## config.mk

```make
export PLATFORM = asap7
export DESIGN_NAME = sw_debounce
export DESIGN_NICKNAME = d
export VERILOG_FILES = /design/src/rtl/sw_pkg.sv /design/src/rtl/sw_debounce_ch.sv /design/src/rtl/sw_debounce.sv
export SDC_FILE = /design/constraint.sdc
export NUM_CORES = 1
export LEC_CHECK = 0
export CAP_MARGIN = 20
export CORE_ASPECT_RATIO = 2
export CORE_MARGIN = 1.2
export CORE_UTILIZATION = 40
export CORNER = BC
export CTS_CLUSTER_SIZE = 12
export DETAILED_ROUTE_END_ITERATION = 7
export DONT_BUFFER_PORTS = 1
export PLACE_DENSITY = 0.66
export SKIP_LAST_GASP = 1
export SLEW_MARGIN = 20
export SYNTH_ARGS = -nofsm -noshare
export SYNTH_HDL_FRONTEND = slang
export SYNTH_SLANG_ARGS = --single-unit
```

## constraint.sdc

```tcl
# times in ps, capacitances in fF
create_clock -name clk_in -period 305 [get_ports clk_in]
set_clock_uncertainty 10 [all_clocks]
set_input_delay 15.25 -clock clk_in [delete_from_list [all_inputs] [get_ports clk_in]]
set_output_delay 15.25 -clock clk_in [all_outputs]
set_load 1 [all_outputs]
```

## src/rtl/sw_pkg.sv

```systemverilog
// Shared constants for the switch debouncer: channel count and per-channel FSM state encoding.
package sw_pkg;

    localparam int unsigned NUM_CH = 4;

    typedef logic [1:0] sw_state_t;

    localparam sw_state_t ST_LOW      = 2'd0;
    localparam sw_state_t ST_RISE_CHK = 2'd1;
    localparam sw_state_t ST_HIGH     = 2'd2;
    localparam sw_state_t ST_FALL_CHK = 2'd3;

    // Width of the per-channel tick counters; must hold LONG_TICKS.
    function automatic int unsigned sw_cnt_width(input int unsigned long_ticks);
        return (long_ticks < 1) ? 1 : $clog2(long_ticks + 1);
    endfunction

endpackage

```

## src/rtl/sw_debounce_ch.sv

```systemverilog
// One debounce channel: tick-sampled qualification FSM, registered level and edge pulses.
// Long-press pulse logic exists only when SW_DEBOUNCE_LONGPRESS_EN is defined.
module sw_debounce_ch
    import sw_pkg::*;
#(
    parameter int unsigned STABLE_TICKS = 20,
    parameter int unsigned LONG_TICKS   = 1000
) (
    input  logic clk_i,
    input  logic rst_i,
    input  logic tick_i,
    input  logic sample_i,
    output logic level_o,
    output logic rise_o,
    output logic fall_o,
    output logic long_o
);

    localparam int unsigned   CW         = sw_cnt_width(LONG_TICKS);
    localparam logic [CW-1:0] CNT_ONE    = CW'(1);
    localparam logic [CW-1:0] CNT_STABLE = CW'(STABLE_TICKS);
    localparam bit            SINGLE     = (STABLE_TICKS == 1);

    sw_state_t     state_q, state_d;
    logic [CW-1:0] cnt_q, cnt_d;
    logic [CW-1:0] cnt_inc;
    logic          accept;
    logic          level_q, level_d;
    logic          rise_q, rise_d;
    logic          fall_q, fall_d;

    assign cnt_inc = (cnt_q == '1) ? cnt_q : cnt_q + CNT_ONE;
    assign accept  = (cnt_inc == CNT_STABLE);

    always_comb begin
        state_d = state_q;
        cnt_d   = cnt_q;
        level_d = level_q;
        rise_d  = 1'b0;
        fall_d  = 1'b0;
        if (tick_i) begin
            case (state_q)
                ST_LOW: begin
                    if (sample_i) begin
                        if (SINGLE) begin
                            state_d = ST_HIGH;
                            cnt_d   = '0;
                            level_d = 1'b1;
                            rise_d  = 1'b1;
                        end else begin
                            state_d = ST_RISE_CHK;
                            cnt_d   = CNT_ONE;
                        end
                    end
                end
                ST_RISE_CHK: begin
                    if (sample_i) begin
                        if (accept) begin
                            state_d = ST_HIGH;
                            cnt_d   = '0;
                            level_d = 1'b1;
                            rise_d  = 1'b1;
                        end else begin
                            cnt_d = cnt_inc;
                        end
                    end else begin
                        // Bounce: drop the qualification silently.
                        state_d = ST_LOW;
                        cnt_d   = '0;
                    end
                end
                ST_HIGH: begin
                    if (!sample_i) begin
                        if (SINGLE) begin
                            state_d = ST_LOW;
                            cnt_d   = '0;
                            level_d = 1'b0;
                            fall_d  = 1'b1;
                        end else begin
                            state_d = ST_FALL_CHK;
                            cnt_d   = CNT_ONE;
                        end
                    end
                end
                ST_FALL_CHK: begin
                    if (!sample_i) begin
                        if (accept) begin
                            state_d = ST_LOW;
                            cnt_d   = '0;
                            level_d = 1'b0;
                            fall_d  = 1'b1;
                        end else begin
                            cnt_d = cnt_inc;
                        end
                    end else begin
                        state_d = ST_HIGH;
                        cnt_d   = '0;
                    end
                end
                default: begin
                    state_d = ST_LOW;
                    cnt_d   = '0;
                    level_d = 1'b0;
                end
            endcase
        end
    end

    always_ff @(posedge clk_i) begin
        if (rst_i) begin
            state_q <= ST_LOW;
            cnt_q   <= '0;
            level_q <= 1'b0;
            rise_q  <= 1'b0;
            fall_q  <= 1'b0;
        end else begin
            state_q <= state_d;
            cnt_q   <= cnt_d;
            level_q <= level_d;
            rise_q  <= rise_d;
            fall_q  <= fall_d;
        end
    end

    assign level_o = level_q;
    assign rise_o  = rise_q;
    assign fall_o  = fall_q;

`ifdef SW_DEBOUNCE_LONGPRESS_EN
    localparam logic [CW-1:0] CNT_LONG = CW'(LONG_TICKS);

    logic [CW-1:0] hold_q, hold_d;
    logic          long_q, long_d;

    // Counts ticks spent in HIGH since entry; saturates so the pulse fires once per press.
    always_comb begin
        hold_d = hold_q;
        long_d = 1'b0;
        if (state_q != ST_HIGH || state_d != ST_HIGH) begin
            hold_d = '0;
        end else if (tick_i && hold_q != CNT_LONG) begin
            hold_d = hold_q + CNT_ONE;
            long_d = (hold_q + CNT_ONE == CNT_LONG);
        end
    end

    always_ff @(posedge clk_i) begin
        if (rst_i) begin
            hold_q <= '0;
            long_q <= 1'b0;
        end else begin
            hold_q <= hold_d;
            long_q <= long_d;
        end
    end

    assign long_o = long_q;
`else
    assign long_o = 1'b0;
`endif

endmodule

```

## src/rtl/sw_debounce.sv

```systemverilog
// Four-channel switch debouncer: 2-flop synchronisers, shared tick prescaler, per-channel FSMs.
// Define SW_DEBOUNCE_LONGPRESS_EN to build the long-press pulse outputs.
module sw_debounce
    import sw_pkg::*;
#(
    parameter int unsigned CLK_HZ       = 125000000,
    parameter int unsigned TICK_HZ      = 1000,
    parameter int unsigned STABLE_TICKS = 20,
    parameter int unsigned LONG_TICKS   = 1000
) (
    input  logic              clk_in,
    input  logic              rst,
    input  logic [NUM_CH-1:0] sw_in,
    output logic [NUM_CH-1:0] sw_level,
    output logic [NUM_CH-1:0] sw_rise,
    output logic [NUM_CH-1:0] sw_fall,
    output logic [NUM_CH-1:0] sw_long
);

    localparam int unsigned   DIV  = CLK_HZ / TICK_HZ;
    localparam int unsigned   PW   = (DIV > 2) ? $clog2(DIV) : 1;
    localparam logic [PW-1:0] TERM = PW'(DIV - 1);

    if (DIV < 2) begin : gen_bad_div
        $error("sw_debounce: CLK_HZ/TICK_HZ must be at least 2");
    end
    if (STABLE_TICKS < 1) begin : gen_bad_stable
        $error("sw_debounce: STABLE_TICKS must be at least 1");
    end
    if (LONG_TICKS <= STABLE_TICKS) begin : gen_bad_long
        $error("sw_debounce: LONG_TICKS must exceed STABLE_TICKS");
    end

    logic [NUM_CH-1:0] sync1_q, sync2_q;
    logic [PW-1:0]     presc_q, presc_d;
    logic              tick;

    always_comb begin
        tick    = (presc_q == TERM);
        presc_d = tick ? '0 : presc_q + PW'(1);
    end

    always_ff @(posedge clk_in) begin
        if (rst) begin
            sync1_q <= '0;
            sync2_q <= '0;
            presc_q <= '0;
        end else begin
            sync1_q <= sw_in;
            sync2_q <= sync1_q;
            presc_q <= presc_d;
        end
    end

    for (genvar g = 0; g < NUM_CH; g++) begin : gen_ch
        sw_debounce_ch #(
            .STABLE_TICKS(STABLE_TICKS),
            .LONG_TICKS  (LONG_TICKS)
        ) u_ch (
            .clk_i   (clk_in),
            .rst_i   (rst),
            .tick_i  (tick),
            .sample_i(sync2_q[g]),
            .level_o (sw_level[g]),
            .rise_o  (sw_rise[g]),
            .fall_o  (sw_fall[g]),
            .long_o  (sw_long[g])
        );
    end

endmodule

```

## asap7_excerpts/config.mk

```make
# Excerpt of asap7/config.mk
# A value set with ?= is a default, which the design's own settings replace.
export DONT_USE_CELLS          = *x1p*_ASAP7* *xp*_ASAP7*
export DONT_USE_CELLS          += SDF* ICG*
export IO_PLACER_H             ?= M4
export IO_PLACER_V             ?= M5
export PLACE_DENSITY ?= 0.60
export MIN_ROUTING_LAYER       ?= M2
export MIN_CLK_ROUTING_LAYER   ?= M4
export MAX_ROUTING_LAYER       ?= M7
```

## asap7_excerpts/tech.lef

```lef
# Excerpt of asap7/lef/asap7_tech_1x_201209.lef
LAYER M1
  TYPE ROUTING ;
  DIRECTION VERTICAL ;
  PITCH 0.036 ;
  WIDTH 0.018 ;
END M1
LAYER M2
  TYPE ROUTING ;
  DIRECTION HORIZONTAL ;
  WIDTH 0.018 ;
  PITCH 0.045 0.036 ;
END M2
LAYER M3
  TYPE ROUTING ;
  DIRECTION VERTICAL ;
  PITCH 0.036 ;
  WIDTH 0.018 ;
END M3
LAYER M4
  TYPE ROUTING ;
  DIRECTION HORIZONTAL ;
  PITCH 0.048 ;
  WIDTH 0.024 ;
END M4
LAYER M5
  TYPE ROUTING ;
  DIRECTION VERTICAL ;
  PITCH 0.048 ;
  WIDTH 0.024 ;
END M5
LAYER M6
  TYPE ROUTING ;
  DIRECTION HORIZONTAL ;
  PITCH 0.064 ;
  WIDTH 0.032 ;
END M6
LAYER M7
  TYPE ROUTING ;
  DIRECTION VERTICAL ;
  PITCH 0.064 ;
  WIDTH 0.032 ;
  TYPE ROUTING ;
  DIRECTION VERTICAL ;
END M7
# Excerpt of asap7/lef/asap7sc7p5t_28_R_1x_220121a.lef
SITE asap7sc7p5t
  CLASS CORE ;
  SIZE 0.054 BY 0.270 ;
END asap7sc7p5t
```

## asap7_excerpts/setRC.tcl

```tcl
# Excerpt of asap7/setRC.tcl
# Resistance in kohm and capacitance in fF, per um of wire. Final timing uses extracted values instead.
set_layer_rc -layer M2 -resistance 4.62311E-02 -capacitance 1.84542E-01
set_layer_rc -layer M3 -resistance 3.63251E-02 -capacitance 1.53955E-01
set_layer_rc -layer M4 -resistance 2.03083E-02 -capacitance 1.89434E-01
set_layer_rc -layer M5 -resistance 1.93005E-02 -capacitance 1.71593E-01
set_layer_rc -layer M6 -resistance 1.18619E-02 -capacitance 1.76146E-01
set_layer_rc -layer M7 -resistance 1.25311E-02 -capacitance 1.47030E-01
set_wire_rc -signal -resistance 3.23151E-02 -capacitance 1.73323E-01
set_wire_rc -clock -resistance 5.13971E-02 -capacitance 1.44549E-01
```

## asap7_excerpts/cells.lib

```liberty
/* Excerpt of the cell library that the flow read, with its values unchanged. It holds, for a
   selection of cell families, the type with the most instances after synthesis of run 1. It also
   covers part of the worst setup path after synthesis of run 1. Some of that path's arcs have their
   delay table, in full. Further tables are examples, with their first few index points only. All
   files have the units and conditions of the first. Everything else is left out. */
/* asap7/lib/NLDM/asap7sc7p5t_INVBUF_RVT_FF_nldm_220122.lib.gz */
library (asap7sc7p5t_INVBUF_RVT_FF_nldm_211120) {
  delay_model : table_lookup;
  capacitive_load_unit (1,ff);
  leakage_power_unit : "1pW";
  time_unit : "1ps";
  voltage_unit : "1V";
  input_threshold_pct_fall : 50;
  input_threshold_pct_rise : 50;
  nom_temperature : 0;
  nom_voltage : 0.77;
  output_threshold_pct_fall : 50;
  output_threshold_pct_rise : 50;
  slew_lower_threshold_pct_fall : 10;
  slew_lower_threshold_pct_rise : 10;
  slew_upper_threshold_pct_fall : 90;
  slew_upper_threshold_pct_rise : 90;
  operating_conditions (PVT_0P77V_0C) {
    process : 1;
    temperature : 0;
    voltage : 0.77;
  }
  cell (INVx1_ASAP7_75t_R) {
    area : 0.04374;
    leakage_power () {
      value : 32.6162;
    }
    pin (Y) {
      direction : output;
      function : "!A";
    }
    pin (A) {
      direction : input;
      capacitance : 0.683716;
      rise_capacitance : 0.683678;
      fall_capacitance : 0.683716;
    }
  }
}
/* asap7/lib/NLDM/asap7sc7p5t_SIMPLE_RVT_FF_nldm_211120.lib.gz */
library (asap7sc7p5t_SIMPLE_RVT_FF_nldm_250407) {
  lu_table_template (delay_template_7x7) {
    variable_1 : input_net_transition;
    variable_2 : total_output_net_capacitance;
  }
  power_lut_template (power_template_7x7) {
    variable_1 : input_transition_time;
    variable_2 : total_output_net_capacitance;
  }
  cell (AND2x4_ASAP7_75t_R) {
    area : 0.1458;
    pin (Y) {
      direction : output;
      function : "(A * B)";
      timing () {
        related_pin : "B";
        timing_sense : positive_unate;
        timing_type : combinational;
        cell_rise (delay_template_7x7) {
          index_1 ("5, 10, 20, 40, 80, 160, 320");
          index_2 ("2.88, 5.76, 11.52, 23.04, 46.08, 92.16, 184.32");
          values ( \
            "14.0492, 16.5452, 20.8609, 28.7808, 44.1583, 74.7182, 135.736", \
            "15.5063, 17.9984, 22.314, 30.2444, 45.6274, 76.1916, 137.231", \
            "18.0845, 20.5913, 24.9055, 32.8447, 48.2361, 78.8027, 139.829", \
            "21.4356, 23.9774, 28.3677, 36.4382, 51.8432, 82.4045, 143.436", \
            "25.8018, 28.368, 32.7724, 40.7737, 56.2754, 86.9663, 148", \
            "31.0228, 33.8, 38.2879, 46.2863, 61.7711, 92.3017, 153.415", \
            "36.722, 39.8837, 44.7788, 52.8986, 68.2832, 98.8478, 159.849" \
          );
        }
      }
    }
    pin (A) {
      direction : input;
      capacitance : 1.12829;
      rise_capacitance : 1.12829;
      fall_capacitance : 1.10568;
    }
    pin (B) {
      direction : input;
      capacitance : 1.0873;
      rise_capacitance : 1.08537;
      fall_capacitance : 1.0873;
    }
  }
  cell (OR3x1_ASAP7_75t_R) {
    area : 0.08748;
    cell_leakage_power : 72.8067;
    leakage_power () {
      value : 72.8067;
    }
    pin (Y) {
      direction : output;
      function : "(A) + (B) + (C)";
      internal_power () {
        related_pin : "C";
        rise_power (power_template_7x7) {
          index_1 ("5, 10");
          index_2 ("0.72, 1.44, 2.88");
          values ( \
            "0.327337, 0.338049, 0.346841", \
            "0.319188, 0.327706, 0.337795" \
          );
        }
      }
    }
    pin (A) {
      direction : input;
      capacitance : 0.653695;
      rise_capacitance : 0.653695;
      fall_capacitance : 0.652467;
    }
    pin (B) {
      direction : input;
      capacitance : 0.613187;
      rise_capacitance : 0.60146;
      fall_capacitance : 0.613187;
    }
    pin (C) {
      direction : input;
      capacitance : 0.646268;
      rise_capacitance : 0.633163;
      fall_capacitance : 0.646268;
    }
  }
  cell (XOR2x2_ASAP7_75t_R) {
    area : 0.16038;
    pin (Y) {
      direction : output;
      function : "(A * !B) + (!A * B)";
      timing () {
        related_pin : "B";
        timing_sense : non_unate;
        timing_type : combinational;
        cell_rise (delay_template_7x7) {
          index_1 ("5, 10, 20, 40, 80, 160, 320");
          index_2 ("1.44, 2.88, 5.76, 11.52, 23.04, 46.08, 92.16");
          values ( \
            "23.7563, 26.3745, 30.8549, 38.8895, 54.2573, 84.6917, 145.422", \
            "25.3921, 28.0178, 32.4869, 40.5247, 55.8974, 86.3347, 147.082", \
            "28.3523, 30.9757, 35.4471, 43.4804, 58.8523, 89.293, 150.045", \
            "32.7811, 35.3928, 39.8584, 47.8967, 63.2699, 93.7107, 154.458", \
            "39.2371, 41.8523, 46.3264, 54.3679, 69.7531, 100.177, 160.907", \
            "48.7828, 51.403, 55.8866, 63.9474, 79.327, 109.777, 170.522", \
            "63.5591, 66.2051, 70.6985, 78.7952, 94.2042, 124.651, 185.44" \
          );
        }
      }
    }
    pin (A) {
      direction : input;
      capacitance : 0.995826;
      rise_capacitance : 0.918719;
      fall_capacitance : 0.995826;
    }
    pin (B) {
      direction : input;
      capacitance : 1.08174;
      rise_capacitance : 1.08174;
      fall_capacitance : 1.0752;
    }
  }
}
/* asap7/lib/NLDM/asap7sc7p5t_SEQ_RVT_FF_nldm_220123.lib */
library (asap7sc7p5t_SEQ_RVT_FF_nldm_220123) {
  lu_table_template (delay_template_7x7) {
    variable_1 : input_net_transition;
    variable_2 : total_output_net_capacitance;
  }
  power_lut_template (passive_power_template_7x1) {
    variable_1 : input_transition_time;
  }
  cell (DFFHQNx1_ASAP7_75t_R) {
    area : 0.2916;
    leakage_power () {
      value : 150.698;
    }
    pin (QN) {
      direction : output;
      function : "IQN";
      timing () {
        related_pin : "CLK";
        timing_sense : non_unate;
        timing_type : rising_edge;
        cell_fall (delay_template_7x7) {
          index_1 ("5, 10, 20, 40, 80, 160, 320");
          index_2 ("0.72, 1.44, 2.88, 5.76, 11.52, 23.04, 46.08");
          values ( \
            "32.221, 35.789, 41.5655, 50.4255, 65.2031, 92.4605, 145.878", \
            "33.746, 37.3171, 43.095, 51.954, 66.7169, 93.9906, 147.409", \
            "36.461, 40.0331, 45.8049, 54.6668, 69.46, 96.7046, 150.123", \
            "40.3932, 43.9543, 49.7248, 58.5865, 73.3693, 100.627, 154.045", \
            "45.564, 49.1282, 54.8955, 63.7651, 78.5317, 105.809, 159.231", \
            "52.3004, 55.8437, 61.6145, 70.4879, 85.2735, 112.537, 165.966", \
            "60.604, 64.1543, 69.9242, 78.7897, 93.5819, 120.861, 174.31" \
          );
        }
      }
    }
    pin (CLK) {
      direction : input;
      capacitance : 0.52201;
      rise_capacitance : 0.517449;
      fall_capacitance : 0.52201;
      internal_power () {
        when : "(!D * !QN)";
        fall_power (passive_power_template_7x1) {
          index_1 ("5, 10");
          values ( \
            "0.729938, 0.724046" \
          );
        }
      }
    }
    pin (D) {
      direction : input;
      capacitance : 0.62135;
      rise_capacitance : 0.62135;
      fall_capacitance : 0.619256;
    }
    ff (IQN,IQNN) {
      clocked_on : "CLK";
      next_state : "!D";
    }
  }
}
```

Word level (Yosys, flattened, before mapping). Index checks and enable logic that the tools add are counted.

Register bits after elaboration: 85. Input bits: 6. Output and inout bits: 16. Word-level logic and storage cells: 203.

Add/sub/neg operators: 5. Equal/unequal tests: 53. Muxes and demuxes: 80. Bitwise operators: 13. Reductions and logical operators: 29.

Operator list (number): $mux 10 (24); $pmux 10 s4 (4); $mux 2 (24); $add 10x1->10 const B (4); $eq 10x10->1 const B (4); $eq 10x5->1 const B (4); $ne 2x2->1 const B (16); $pmux 2 s4 (4); $reduce_or 4->1 (8); $ne 3x2->1 const B (8); $reduce_and 6->1 (4); $mux 1 (20); $reduce_and 5->1 (4); $add 17x1->17 const B (1); $eq 17x17->1 const B (1); $eq 2x2->1 const B (8); $ne 2x1->1 const B (8); $not 1->1 (13); $reduce_and 3->1 (4); $eq 2x1->1 const B (4); $logic_not 2->1 (4); $pmux 1 s2 (4); $reduce_bool 2->1 (4); $reduce_or 2->1 (1).

Longest topological paths before layout. Gate-level depths: netlist of run 1.

Depth in word-level cells: 6. Depth in mapped cells: 8. Depth with buffers taken out: 6.

By module. Synthesis of run 1 repeated with hierarchy kept, for this count alone.

Cell total of the unflattened synthesis: 553. Area total of the unflattened synthesis: 69.401 um2.

By module, submodules not included: sw_debounce_ch (gen_ch[2].u_ch ...) (times used 2, cells each 113, area an instance 13.282 um2, sequential area each 4.374 um2); sw_debounce (times used 1, cells each 100, area an instance 14.667 um2, sequential area each 7.290 um2); sw_debounce_ch (gen_ch[0].u_ch) (times used 1, cells each 116, area an instance 14.347 um2, sequential area each 4.374 um2); sw_debounce_ch (gen_ch[1].u_ch) (times used 1, cells each 111, area an instance 13.822 um2, sequential area each 4.374 um2).

Worst setup path after synthesis of run 1. No wires, ideal clock.

Path type: reg-to-reg. Start point: register presc_q[3]. End point: register presc_q[16]. Setup time: 14.9 ps. Arrival: 239.6 ps. Required time: 280.1 ps. Slack: 40.5 ps. Stages on the path, launching flop included: 7. Path buffers: 0. Period minus slack after synthesis: 264.5 ps. Cells stage by stage: DFFHQNx1 OR5x1 OR5x1 OR3x2 OR5x1 XOR2x2 AND2x4.

Cells in the longest elaborated chain, start to end: 2. Elaborated cells between the ends (all ways): 3. Classes of those cells: add/sub: 1; eq/ne: 1; reduce/logical: 1.

RTL lines: start, declared (line sw_debounce.sv:35) `logic [PW-1:0] presc_q, presc_d;`; start signal, assigned (line sw_debounce.sv:51) `presc_q <= presc_d;`; parallel branches: the longest is 2 deep, another holds $add 17x1->17.

Several ways; the timed one is not identified. A chain may end at the register's enable or synchronous reset.

Worst setup path after layout of run 1.
Start point: register presc_q[0]. End point: register gen_ch[2].u_ch.cnt_q[3].

Cells in the longest elaborated chain, start to end: 2.

RTL lines: $eq 17x17->1 (line sw_debounce.sv:39) `tick = (presc_q == TERM);`; $reduce_and 3->1 (no line); end signal, assigned (line sw_debounce_ch.sv:118) `cnt_q <= cnt_d;`; end, declared (line sw_debounce_ch.sv:25) `logic [CW-1:0] cnt_q, cnt_d;`.

Every way passes these cells.

Cells and area after synthesis of run 1, for the excerpt's cell types.
Instances and area: DFFHQNx1 (number 85, total area 24.786 um2); INVx1 (number 48, total area 2.100 um2); OR3x1 (number 33, total area 2.887 um2); XOR2x2 (number 4, total area 0.642 um2); AND2x4 (number 1, total area 0.146 um2); other types (30) (number 352, total area 35.050 um2); all cells (number 523, total area 65.610 um2).

Worst setup path after synthesis of run 1, arc by arc. No wires, ideal clock.

Path type: reg-to-reg. Launch clock arrival: 0.0 ps.

Arc by arc: DFFHQNx1 (pins CLK to QN, edges rise to fall, slew at the input 0.0 ps, fanout 5, load 4.06 fF, arc delay 43.7 ps); OR5x1 (pins D to Y, edges fall to fall, slew at the input 30.3 ps, fanout 5, load 3.42 fF, arc delay 45.0 ps); OR5x1 (pins D to Y, edges fall to fall, slew at the input 25.3 ps, fanout 4, load 2.90 fF, arc delay 42.7 ps); OR3x2 (pins C to Y, edges fall to fall, slew at the input 22.9 ps, fanout 5, load 3.45 fF, arc delay 31.3 ps); OR5x1 (pins E to Y, edges fall to fall, slew at the input 15.6 ps, fanout 2, load 1.68 fF, arc delay 37.2 ps); XOR2x2 (pins B to Y, edges fall to rise, slew at the input 16.8 ps, fanout 1, load 1.09 fF, arc delay 26.8 ps); AND2x4 (pins B to Y, edges rise to rise, slew at the input 8.0 ps, fanout 1, load 0.62 fF, arc delay 13.0 ps).

Arrival: 239.6 ps. Required time: 280.1 ps. Slack: 40.5 ps.

==> results.ini, run 1 <==
[status]
status = completed

[worst_setup_path]
critPathArrivalTime_ps = 310
worst_setup_path_start_kind = register
crit_top_cell = OR5x1
cp-startpoint = presc_q[0]
crit_slowest_cell = OR5x1
crit_type = reg -> reg
path_buf_inv = 1
r2r-start = presc_q[0]
cpPeakStageDelay_ps = 65
critPathRequiredTime_ps = 332
cp_top_family = simple AND/OR/NAND/NOR gates
cp_max_fo = 13
crit_chain = OR3x2 > OR5x1 > OR5x1 > NOR2x1 > BUFx3 > NAND2x1 > AOI21x1
cp-end-kind = register

[logic_synthesis]
synth_comb_area_leader = simple AND/OR/NAND/NOR gates
synth_area_um2 = 65.6
synthSimpleGateAreaFrac = 0.308
yosys_warnings = 1
yosysTopAreaCell = DFFHQNx1
synth_top_area_share = 0.378
syn_area_per_cell_um2 = 0.125
synth_seq_cells = 85
ys_top_cells_by_area = DFFHQNx1 (38%), OAI21x1 (4.6%), OR3x1 (4.4%)
synth_cell_types = 35
synth_xor_area_frac = 0.0196
synthCells = 523
synth_adder_area_share = 0
synth_compound_area_frac = 0.217
ys_seq_area_frac = 0.378

[final_layout]
n_antenna_cell = 0
fin_nets = 535
drive_above_1_share = 0.287
area_growth_pct = 7.89
final_area_um2 = 70.8

[sta]
max_freq_mhz = 3540
worst_pin_slew_ps = 122
finalHoldViolCount = 0
fin_crit_ps = 283
slew_headroom = 0.619
holdWs_ps = 3.40
final_max_slew_viol_count = 0
finalSetupTns_ps = 0
postLayoutSetupSlackWorst_ps = 22.3
rsz0062_at_grt = no
finalCritPeriodShare = 0.927
setup_viol = 0

[floorplanning]
initial_utilization = 0.411
rows = 66
die_w_um = 11.5
dieArea_um2 = 235
die_h_um = 20.5
core-area_um2 = 160
ioPinCount = 22

[cts]
cts_buffer_depth = 2
clk_latency_ps = 51
clock-root-buffer = BUFx4
htree_levels = 3
cts_tree = built
cts_buffers = 9
cts_sinks = 85
post-cts-setup-buffer-count = 0
clk_pin_slew_ps = 21

[detailed_routing]
viasPerCell = 6.65
wirelength_m2_um = 420
vias = 4430
drc = 0
wl_m4_um = 44
dr_wl_m3_um = 659
dr.pass1.iters = 4
wire_per_inst_um = 1.72
wirelength_mm = 1.15
drtIter0Drc = 114
ant_nets = 0

[placement]
dpl.hpwl_um = 827
place_area_um2 = 67.1
routabilityCongestion = 0.519
portBuffers = 0
dp_slack_ps = 24.4

[power_and_ir_drop]
totalPowerFinal_w = 0.000752
p_leak_nw = 43.7
ir_worst_vdd_mv = 3.10
power_density_mw_per_mm2 = 10600

[global_routing]
grt_overflow_total = 0
grt_first_pass_wirelength_mm = 1.89
grt_max_degree = 26
grt_pass1_vias = 4331
track_usage = 0.0599

[run]
drv_cap = 0

[worst_hold_path]
hp-start = rst
hold_path.class = in -> reg

[repair_timing]
action / in CTS / in global routing
resized for setup: 0 / 0
endpoints found under the hold margin: 29 / 0
hold buffers: 23 / 0
endpoints found under the setup margin: 0 / 0
[flip-flops by register name (all words and copies together), names as in the netlist]
name and cells:
gen_ch.u_ch.cnt_q 40, gen_ch.u_ch.fall_o 4, gen_ch.u_ch.level_o 4, gen_ch.u_ch.rise_o 4, gen_ch.u_ch.state_q 8, presc_q 17
sync1_q 4, sync2_q 4
[where the power goes]
part           internal [W]  leakage [nW]  total [W]  switching (W)
Clock              0.000131          1.66   0.000303       0.000171
Combinational     0.0000120          28.0  0.0000255      0.0000134
Sequential         0.000420          14.0   0.000424     0.00000371
Total              0.000564          43.7   0.000752       0.000188
[placed cells by master (no fill, tap or decap), types with 2 or more instances in the layout]
cell type / count
AND2x2: 22
AND3x1: 32
AND4x1: 8
AND5x1: 2
AO21x1: 27
AOI211x1: 2
AOI21x1: 20
BUFx2: 23
BUFx3: 4
BUFx4: 9
DFFHQNx1: 85
INVx1: 48
INVx6: 4
NAND2x1: 28
NOR2x1: 28
NOR3x1: 6
OA211x2: 22
OA21x2: 28
OAI21x1: 26
OR2x2: 22
OR3x1: 33
OR3x2: 3
OR4x1: 16
OR5x1: 12
TIELOx1: 4
XNOR2x2: 4
XOR2x2: 4
[path summary, 6_finish.rpt]
| check | to | cells after the start | slack (ps) |
|---|---|---|---|
| setup / recovery | gen_ch[2].u_ch.cnt_q[3] | 7 | 22 |
| hold / removal | gen_ch[3].u_ch.cnt_q[6] | 3 | 3 |
| setup reg to reg | gen_ch[2].u_ch.cnt_q[3] | 7 | 22 |
| hold reg to reg | sync2_q[3] | 1 | 22 |
[cells in the mapped netlist, drive strengths merged]
| master | instances |
|---|---|
| OA21 | 28 |
| TIELO | 1 |
| OR2 | 22 |
| OR5 | 12 |
| OA211 | 22 |
| BUF | 36 |
| AOI211 | 2 |
| AOI21 | 20 |
| OR4 | 17 |
| AO21 | 28 |
| AOI221 | 1 |
| OAI21 | 26 |
| AND2 | 23 |
| DFFHQN | 85 |
| XNOR2 | 4 |
| INV | 48 |
| OR3 | 36 |
| AO32 | 1 |
| OAI22 | 1 |
| NAND2 | 28 |
| OA22 | 1 |
| AND3 | 32 |
| AND5 | 2 |
| NOR2 | 28 |
| NOR3 | 6 |
| XOR2 | 4 |
| NAND3 | 1 |
| AND4 | 8 |
[stage by stage]
step,cells,utilization
finish,666,0.443
global route,666,0.443
CTS,666,0.443
detailed placement,627,0.420
global placement,627,0.420
floorplan,526,-
[metal layers]
metal  GRT usage  part of all wire
M2         0.112              0.37
M3         0.143              0.58
M4        0.0135             0.038
M5        0.0170             0.018
M6             0                 0
M7             0                 0
[cells by family (layout without fill, tap and decap cells)]
| logic type | count (synthesis) | in the layout |
|---|---|---|
| XOR/XNOR | 8 | 8 |
| AO/OA/AOI/OAI | 130 | 130 |
| other | 1 | 4 |
| AND/OR/NAND/NOR | 215 | 215 |
| flip-flops | 85 | 85 |
| buffers and inverters | 84 | 92 |
[tightest hold or removal path, delay by kind of cell]
family / cells / cell delay (ps)
buf+inv: 2 / 47
compound gates: 1 / 11
[layout make-up]
cell class	instances	area (µm²)
timing repair buffer	28	2.17
tie	4	0.175
tap	132	3.85
sequential	85	24.8
clock buffer	10	1.36
inverter	48	2.10
clock inverter	6	0.642
fill	809	89.0
multi-input combinational	353	35.7
(Power assumes the default switching activity.)
==> inputs of run 2 (changes only) <==
--- a/config.mk
+++ b/config.mk
@@ -5,6 +5,7 @@
 export SDC_FILE = /design/constraint.sdc
 export NUM_CORES = 1
 export LEC_CHECK = 0
+export ABC_AREA = 1
 export CAP_MARGIN = 20
 export CORE_ASPECT_RATIO = 2
 export CORE_MARGIN = 1.2
@@ -13,7 +14,8 @@
 export CTS_CLUSTER_SIZE = 12
 export DETAILED_ROUTE_END_ITERATION = 7
 export DONT_BUFFER_PORTS = 1
-export PLACE_DENSITY = 0.66
+export PLACE_DENSITY = 0.59
+export SETUP_SLACK_MARGIN = 20.0
 export SKIP_LAST_GASP = 1
 export SLEW_MARGIN = 20
 export SYNTH_ARGS = -nofsm -noshare
==> run 2 against run 1 <==
Via count rose by 7.7%. Register-to-register slack improved by 21 ps. Non-clock buffer count fell by 3. Core utilization rose by 0.064 points. Routed wire length rose by 10%. Power rose by 0.92%. First-iteration DRC count fell by 15%. Largest cell class unchanged. Critical path type unchanged. Sequential cell count did not move. Worst hold slack got worse by 2.2 ps. Critical path depth rose by 2.
==> results.ini, run 2 <==
[status]
status = completed

[global_routing]
track_usage = 0.0606  ; +0.000714
grt_overflow_total = 0  ; unchanged
grt_first_pass_wirelength_mm = 2.14  ; +13%
grt_max_degree = 31  ; +19%
grt_pass1_vias = 4811  ; +11%

[final_layout]
utilization = 0.444  ; +0.000644
drive_above_1_share = 0.225  ; -0.0617
top_regs = gen_ch.u_ch.cnt_q x40, presc_q x17, gen_ch.u_ch.state_q x8
final_area_um2 = 82.2  ; +16%
largest_register_ffs = 40  ; unchanged
fin_nets = 657  ; +23%
area_growth_pct = 8.11
layout_commonest_cell = INVx1
n_antenna_cell = 0  ; unchanged
layout_common_cells = INVx1 (96), DFFHQNx1 (85), NAND2x1 (83), NOR2x1 (59), OAI21x1 (42)
largest-register = gen_ch.u_ch.cnt_q

[worst_setup_path]
worst_setup_path_start_kind = register
timing.rr.end = gen_ch[1].u_ch.cnt_q[7]
r2r-start = presc_q[11]
r2r_slack_ps = 44  ; +21 ps
critPathArrivalTime_ps = 292  ; -18 ps
cp-end-kind = register
cp_max_fo = 19  ; +6
reg2reg_depth = 9  ; +2
crit_type = reg -> reg
critPathRequiredTime_ps = 336  ; +3 ps

[worst_hold_path]
min_to = gen_ch[1].u_ch.cnt_q[8]
hp-start = rst
hold_path.class = in -> reg
worstHoldPathCells = 2  ; -1

[logic_synthesis]
yosys_warnings = 1  ; unchanged
synth_cell_types = 36  ; +2.9%
synth_top_area_share = 0.326  ; -0.0519
synth_flop_cell = DFFHQNx1
ys_seq_area_frac = 0.326  ; -0.0519
yosysTopAreaCell = DFFHQNx1
synthCells = 638  ; +22%
synth_commonest_cells = INVx1 (96), DFFHQNx1 (85), NAND2x1 (83)
syn_area_per_cell_um2 = 0.119  ; -5.0%
synth_seq_cells = 85  ; unchanged
synth_most_common_cell = INVx1
synth_area_um2 = 76.1  ; +16%
ys_async_sr_fraction = 0  ; unchanged
ys_top_cells_by_area = DFFHQNx1 (33%), NAND2x1 (9.5%), NOR2x1 (6.8%)

[cts]
htree_levels = 3  ; unchanged
cts_buffers = 9  ; unchanged
clock-root-buffer = BUFx4
post-cts-setup-buffer-count = 0  ; unchanged
clk_latency_ps = 50  ; -2 ps
cts_buffer_depth = 2  ; unchanged
cts_sinks = 85  ; unchanged
cts_tree = built
clk_pin_slew_ps = 21  ; about the same

[floorplanning]
initial_utilization = 0.410  ; about the same
dieArea_um2 = 266  ; +13%
die_w_um = 12.2  ; +6.1%
rows = 71  ; +7.6%
ioPinCount = 22  ; unchanged
die_h_um = 21.9  ; +6.8%
core-area_um2 = 185  ; +16%

[power_and_ir_drop]
ir_worst_vdd_mv = 3.48  ; +12%
p_leak_nw = 50.0  ; +14%
power_density_mw_per_mm2 = 9230  ; -13%
totalPowerFinal_w = 0.000759  ; +0.92%

[sta]
rsz0062_at_grt = no
worst_pin_slew_ps = 149  ; +26.9 ps
finalHoldViolCount = 0  ; unchanged
final_max_slew_viol_count = 0  ; unchanged
max_freq_mhz = 3830  ; +8.2%
slew_headroom = 0.535  ; -0.0842
setup_viol = 0  ; unchanged
finalCritPeriodShare = 0.857  ; -0.0700
finalSetupTns_ps = 0  ; unchanged
fin_crit_ps = 261  ; -21.3 ps

[detailed_routing]
dr.pass1.iters = 4  ; unchanged
drc = 0  ; unchanged
wirelength_mm = 1.26  ; +10%
drtIter0Drc = 97  ; -15%
ant_nets = 0  ; unchanged
viasPerCell = 5.99  ; -9.9%
vias = 4770  ; +7.7%
wire_per_inst_um = 1.58  ; -7.9%

[placement]
routabilityCongestion = 0.540  ; +4.0%
place_area_um2 = 78.7  ; +17%
dpl.hpwl_um = 962  ; +16%
portBuffers = 0  ; unchanged

[run]
drv_cap = 0  ; unchanged

-- run 2: changes by cell type after synthesis, moves of 11 or more --
cell / previous run / this run
AOI21x1: 20 / 37
INVx1: 48 / 96
NAND2x1: 28 / 83
NAND3x1: 1 / 15
NOR2x1: 28 / 59
NOR2x2: 0 / 14
OA211x2: 22 / 2
OA21x2: 28 / 17
OAI21x1: 26 / 42
OR2x2: 22 / 4
OR3x1: 33 / 0
OR4x1: 16 / 4
OR5x1: 12 / 1
-- run 2: worst max-delay path by stage --
stage,startpoint,to,slack (ps),depth (start not counted)
2_1_floorplan,gen_ch[2].u_ch.cnt_q[0],gen_ch[2].u_ch.level_o,68,11
3_3_place_gp,presc_q[11],gen_ch[1].u_ch.cnt_q[6],47,9
3_5_place_dp,presc_q[11],gen_ch[1].u_ch.cnt_q[6],44,9
4_1_cts,presc_q[11],gen_ch[1].u_ch.cnt_q[7],46,9
5_1_grt,presc_q[11],gen_ch[1].u_ch.cnt_q[6],31,9
6_report,presc_q[11],gen_ch[1].u_ch.cnt_q[7],44,9
-- run 2: through the flow --
stage               worst slack (ps)  hold WS [ps]  std cells
floorplan                       68.4          7.40        641
global placement                47.3          7.60        760
detailed placement              44.4          7.56        760
CTS                             45.7         0.389        795
global route                    31.2          1.89        796
finish                          43.6          1.15        796
-- run 2: repair_timing --
item | CTS | global route
hold buffers | 21 | 1
endpoints found under the setup margin | 0 | 0
hold endpoints to repair | 52 | 1
gates resized for setup | 0 | 0
-- run 2: critical path, stage by stage (launching register included) --
cell and delay [ps]:
DFFHQNx1 49, INVx1 13, AND4x1 21, AND2x2 15, NAND2x1 9, NOR2x2 31, OA21x2 45, INVx1 24
AOI21x1 12, OA21x2 19
-- run 2: final cells by class --
class	count	area, µm²
clock buffer	12	1.82
clock inverter	2	0.146
fill	982	103
inverter	104	4.74
multi-input combinational	422	44.6
sequential	85	24.8
tap	142	4.14
tie	4	0.175
timing repair buffer	25	1.87
-- run 2: layer usage --
layer / wire length, µm / GRT usage / share of wire / vias up
M7: 0 / 0 / 0 / -
M5: 26 / 0.0182 / 0.021 / 0
M1: - / - / - / 2035
M6: 0 / 0 / 0 / 0
M2: 460 / 0.116 / 0.36 / 2600
M3: 725 / 0.142 / 0.57 / 116
M4: 48 / 0.0141 / 0.038 / 19
-- run 2: cells by family after synthesis --
logic type / count (synthesis) / share of synthesized area
XOR/XNOR: 16 / 0.0337
AND/OR/NAND/NOR: 272 / 0.359
buffers and inverters: 130 / 0.0878
AO/OA/AOI/OAI: 134 / 0.193
flip-flops: 85 / 0.326
other: 1 / 0.000575
-- run 2: power breakdown --
part	switching, W	internal (W)
combinational	0.0000174	0.0000114
clock	0.000146	0.000162
sequential	0.00000264	0.000420
==> inputs of run 3 (changes only) <==
--- a/config.mk
+++ b/config.mk
@@ -7,6 +7,8 @@
 export LEC_CHECK = 0
 export ABC_AREA = 1
 export CAP_MARGIN = 20
+export CELL_PAD_IN_SITES_DETAIL_PLACEMENT = 0
+export CELL_PAD_IN_SITES_GLOBAL_PLACEMENT = 1
 export CORE_ASPECT_RATIO = 2
 export CORE_MARGIN = 1.2
 export CORE_UTILIZATION = 40
@@ -14,7 +16,7 @@
 export CTS_CLUSTER_SIZE = 12
 export DETAILED_ROUTE_END_ITERATION = 7
 export DONT_BUFFER_PORTS = 1
-export PLACE_DENSITY = 0.59
+export PLACE_DENSITY = 0.7
 export SETUP_SLACK_MARGIN = 20.0
 export SKIP_LAST_GASP = 1
 export SLEW_MARGIN = 20
==> run 3 against run 2 <==
Sequential power hardly changed. Sequential cell count unchanged. Setup slack better by 1.2 ps. First-iteration DRC count is 76% lower. Largest power group unchanged. Highest routed layer unchanged.
==> results.ini, run 3 (synthesized netlist as in run 2, its figures left out) <==
[power_and_ir_drop]
p_leak_nw = 50.1  ; +0.34%
ir_worst_vdd_mv = 3.26  ; -6.3%
power_density_mw_per_mm2 = 9490  ; +2.8%

[placement]
routabilityCongestion = 0.526  ; -2.7%
dpl.hpwl_um = 981  ; +2.0%
portBuffers = 0  ; unchanged

[cts]
clk_latency_ps = 49  ; about the same
cts_tree = built
cts_sinks = 85  ; unchanged
cts_buffer_depth = 2  ; unchanged
htree_levels = 3  ; unchanged
clk_pin_slew_ps = 21  ; about the same
cts_buffers = 9  ; unchanged
clock-root-buffer = BUFx4

[detailed_routing]
viasPerCell = 5.93  ; -1.0%
drc = 0  ; unchanged
vias = 4727  ; -0.90%
wirelength_mm = 1.27  ; +0.63%
dr.pass1.iters = 3  ; -1
wire_per_inst_um = 1.59  ; +0.51%
drtIter0Drc = 23  ; -76%
ant_nets = 0  ; unchanged

[final_layout]
drive_above_1_share = 0.226  ; +0.00118
largest_register_ffs = 40  ; unchanged
n_antenna_cell = 0  ; unchanged
area_growth_pct = 8.36
fin_nets = 656  ; -0.15%
utilization = 0.445  ; +0.00102
layout_common_cells = INVx1 (96), DFFHQNx1 (85), NAND2x1 (83), NOR2x1 (59), OAI21x1 (42)
largest-register = gen_ch.u_ch.cnt_q
layout_commonest_cell = INVx1
top_regs = gen_ch.u_ch.cnt_q x40, presc_q x17, gen_ch.u_ch.state_q x8

[worst_setup_path]
cp_max_fo = 19  ; unchanged
r2r-start = presc_q[11]
crit_top_cell = INVx1
cpPeakStageDelay_ps = 48  ; about the same
crit_type = reg -> reg
critPathArrivalTime_ps = 291  ; about the same
r2r_slack_ps = 45  ; about the same
critPathRequiredTime_ps = 336  ; about the same
timing.rr.end = gen_ch[1].u_ch.cnt_q[6]
cp-end-kind = register
reg2reg_depth = 9  ; unchanged
crit_chain = INVx1 > AND4x1 > AND2x2 > NAND2x1 > NOR2x2 > OA21x2 > INVx1 > AO21x1 > NOR2x1
worst_setup_path_start_kind = register
crit_slowest_cell = DFFHQNx1

[run]
drv_cap = 0  ; unchanged

[sta]
rsz0062_at_grt = no
max_freq_mhz = 3840  ; +0.47%
worst_pin_slew_ps = 126  ; -22.6 ps
finalCritPeriodShare = 0.853  ; -0.00403
setup_viol = 0  ; unchanged
slew_headroom = 0.606  ; +0.0706
final_max_slew_viol_count = 0  ; unchanged
finalSetupTns_ps = 0  ; unchanged
fin_crit_ps = 260  ; -1.23 ps
finalHoldViolCount = 0  ; unchanged

[worst_hold_path]
min_to = gen_ch[2].u_ch.cnt_q[6]
worstHoldPathCells = 2  ; unchanged
hold_path.class = in -> reg
hp-start = rst

[floorplanning]
initial_utilization = 0.410  ; unchanged
ioPinCount = 22  ; unchanged
die_h_um = 21.9  ; unchanged
rows = 71  ; unchanged
dieArea_um2 = 266  ; unchanged
core-area_um2 = 185  ; unchanged
die_w_um = 12.2  ; unchanged

[global_routing]
grt_overflow_total = 0  ; unchanged
grt_first_pass_wirelength_mm = 2.10  ; -1.9%
track_usage = 0.0598  ; -0.000768
grt_max_degree = 32  ; +3.2%
grt_pass1_vias = 4675  ; -2.8%

[status]
status = completed

==> run 3: changes by cell type in the layout (fill, tap and decap cells not counted), sizes merged <==
| cell | previous run | this run |
|---|---|---|
| BUF | 37 | 38 |
==> run 3: through the flow <==
stage / worst slack [ps] / std cells / area, µm² / total power, W / hold WS [ps]
floorplan: 68.4 / 641 / 76.2 / 0.000460 / 7.40
global placement: 44.4 / 760 / 78.7 / 0.000457 / 6.63
detailed placement: 40.9 / 760 / 78.7 / 0.000458 / 6.45
CTS: 43.0 / 797 / 82.4 / 0.000789 / 1.89
global route: 32.2 / 797 / 82.4 / 0.000802 / 0.781
finish: 44.9 / 797 / 82.4 / 0.000782 / 1.62
==> run 3: critical path: cells and delay by family (launching register included) <==
kind / cells / cell delay [ps]
AO/OA/AOI/OAI: 2 / 67
flip-flops: 1 / 48
AND/OR/NAND/NOR: 5 / 86
buffers and inverters: 2 / 37
==> run 3: routing by layer <==
layer / wire length [µm] / vias up / track usage
M5: 25 / 0 / 0.0182
M4: 47 / 21 / 0.0141
M3: 729 / 113 / 0.141
M2: 466 / 2558 / 0.112
M6: 0 / 0 / 0
M7: 0 / - / 0
M1: - / 2035 / -
==> run 3: worst max path at each step <==
stage / startpoint / to / slack (ps) / depth (start not counted)
after floorplan: gen_ch[2].u_ch.cnt_q[0] / gen_ch[2].u_ch.level_o / 68 / 11
after global placement: presc_q[11] / gen_ch[1].u_ch.cnt_q[6] / 44 / 9
after detailed placement: presc_q[11] / gen_ch[1].u_ch.cnt_q[6] / 41 / 9
after CTS: presc_q[11] / gen_ch[1].u_ch.cnt_q[7] / 43 / 9
after global routing: presc_q[11] / gen_ch[1].u_ch.cnt_q[7] / 32 / 9
final: presc_q[11] / gen_ch[1].u_ch.cnt_q[6] / 45 / 9
==> run 3: repair_timing <==
action | 4_1_cts | 5_1_grt
hold buffers | 21 | 0
hold endpoints to repair | 58 | 0
gates resized for setup | 0 | 0
setup buffers | 0 | 0
==> run 3: layout make-up <==
type | instances | area [µm²]
fillers | 952 | 103
inverters | 104 | 4.74
well taps | 142 | 4.14
repair buffers | 24 | 1.79
tie cells | 4 | 0.175
flip-flops and latches | 85 | 24.8
clock buffers | 14 | 2.01
multi-input cells | 422 | 44.6
clock inverters | 2 | 0.219
==> run 3: power breakdown <==
part           internal [W]  leakage (nW)  switching (W)   total, W
clock network      0.000176          1.91       0.000156   0.000332
logic             0.0000110          34.2      0.0000172  0.0000282
registers          0.000420          14.0     0.00000257   0.000422
total              0.000606          50.1       0.000176   0.000782
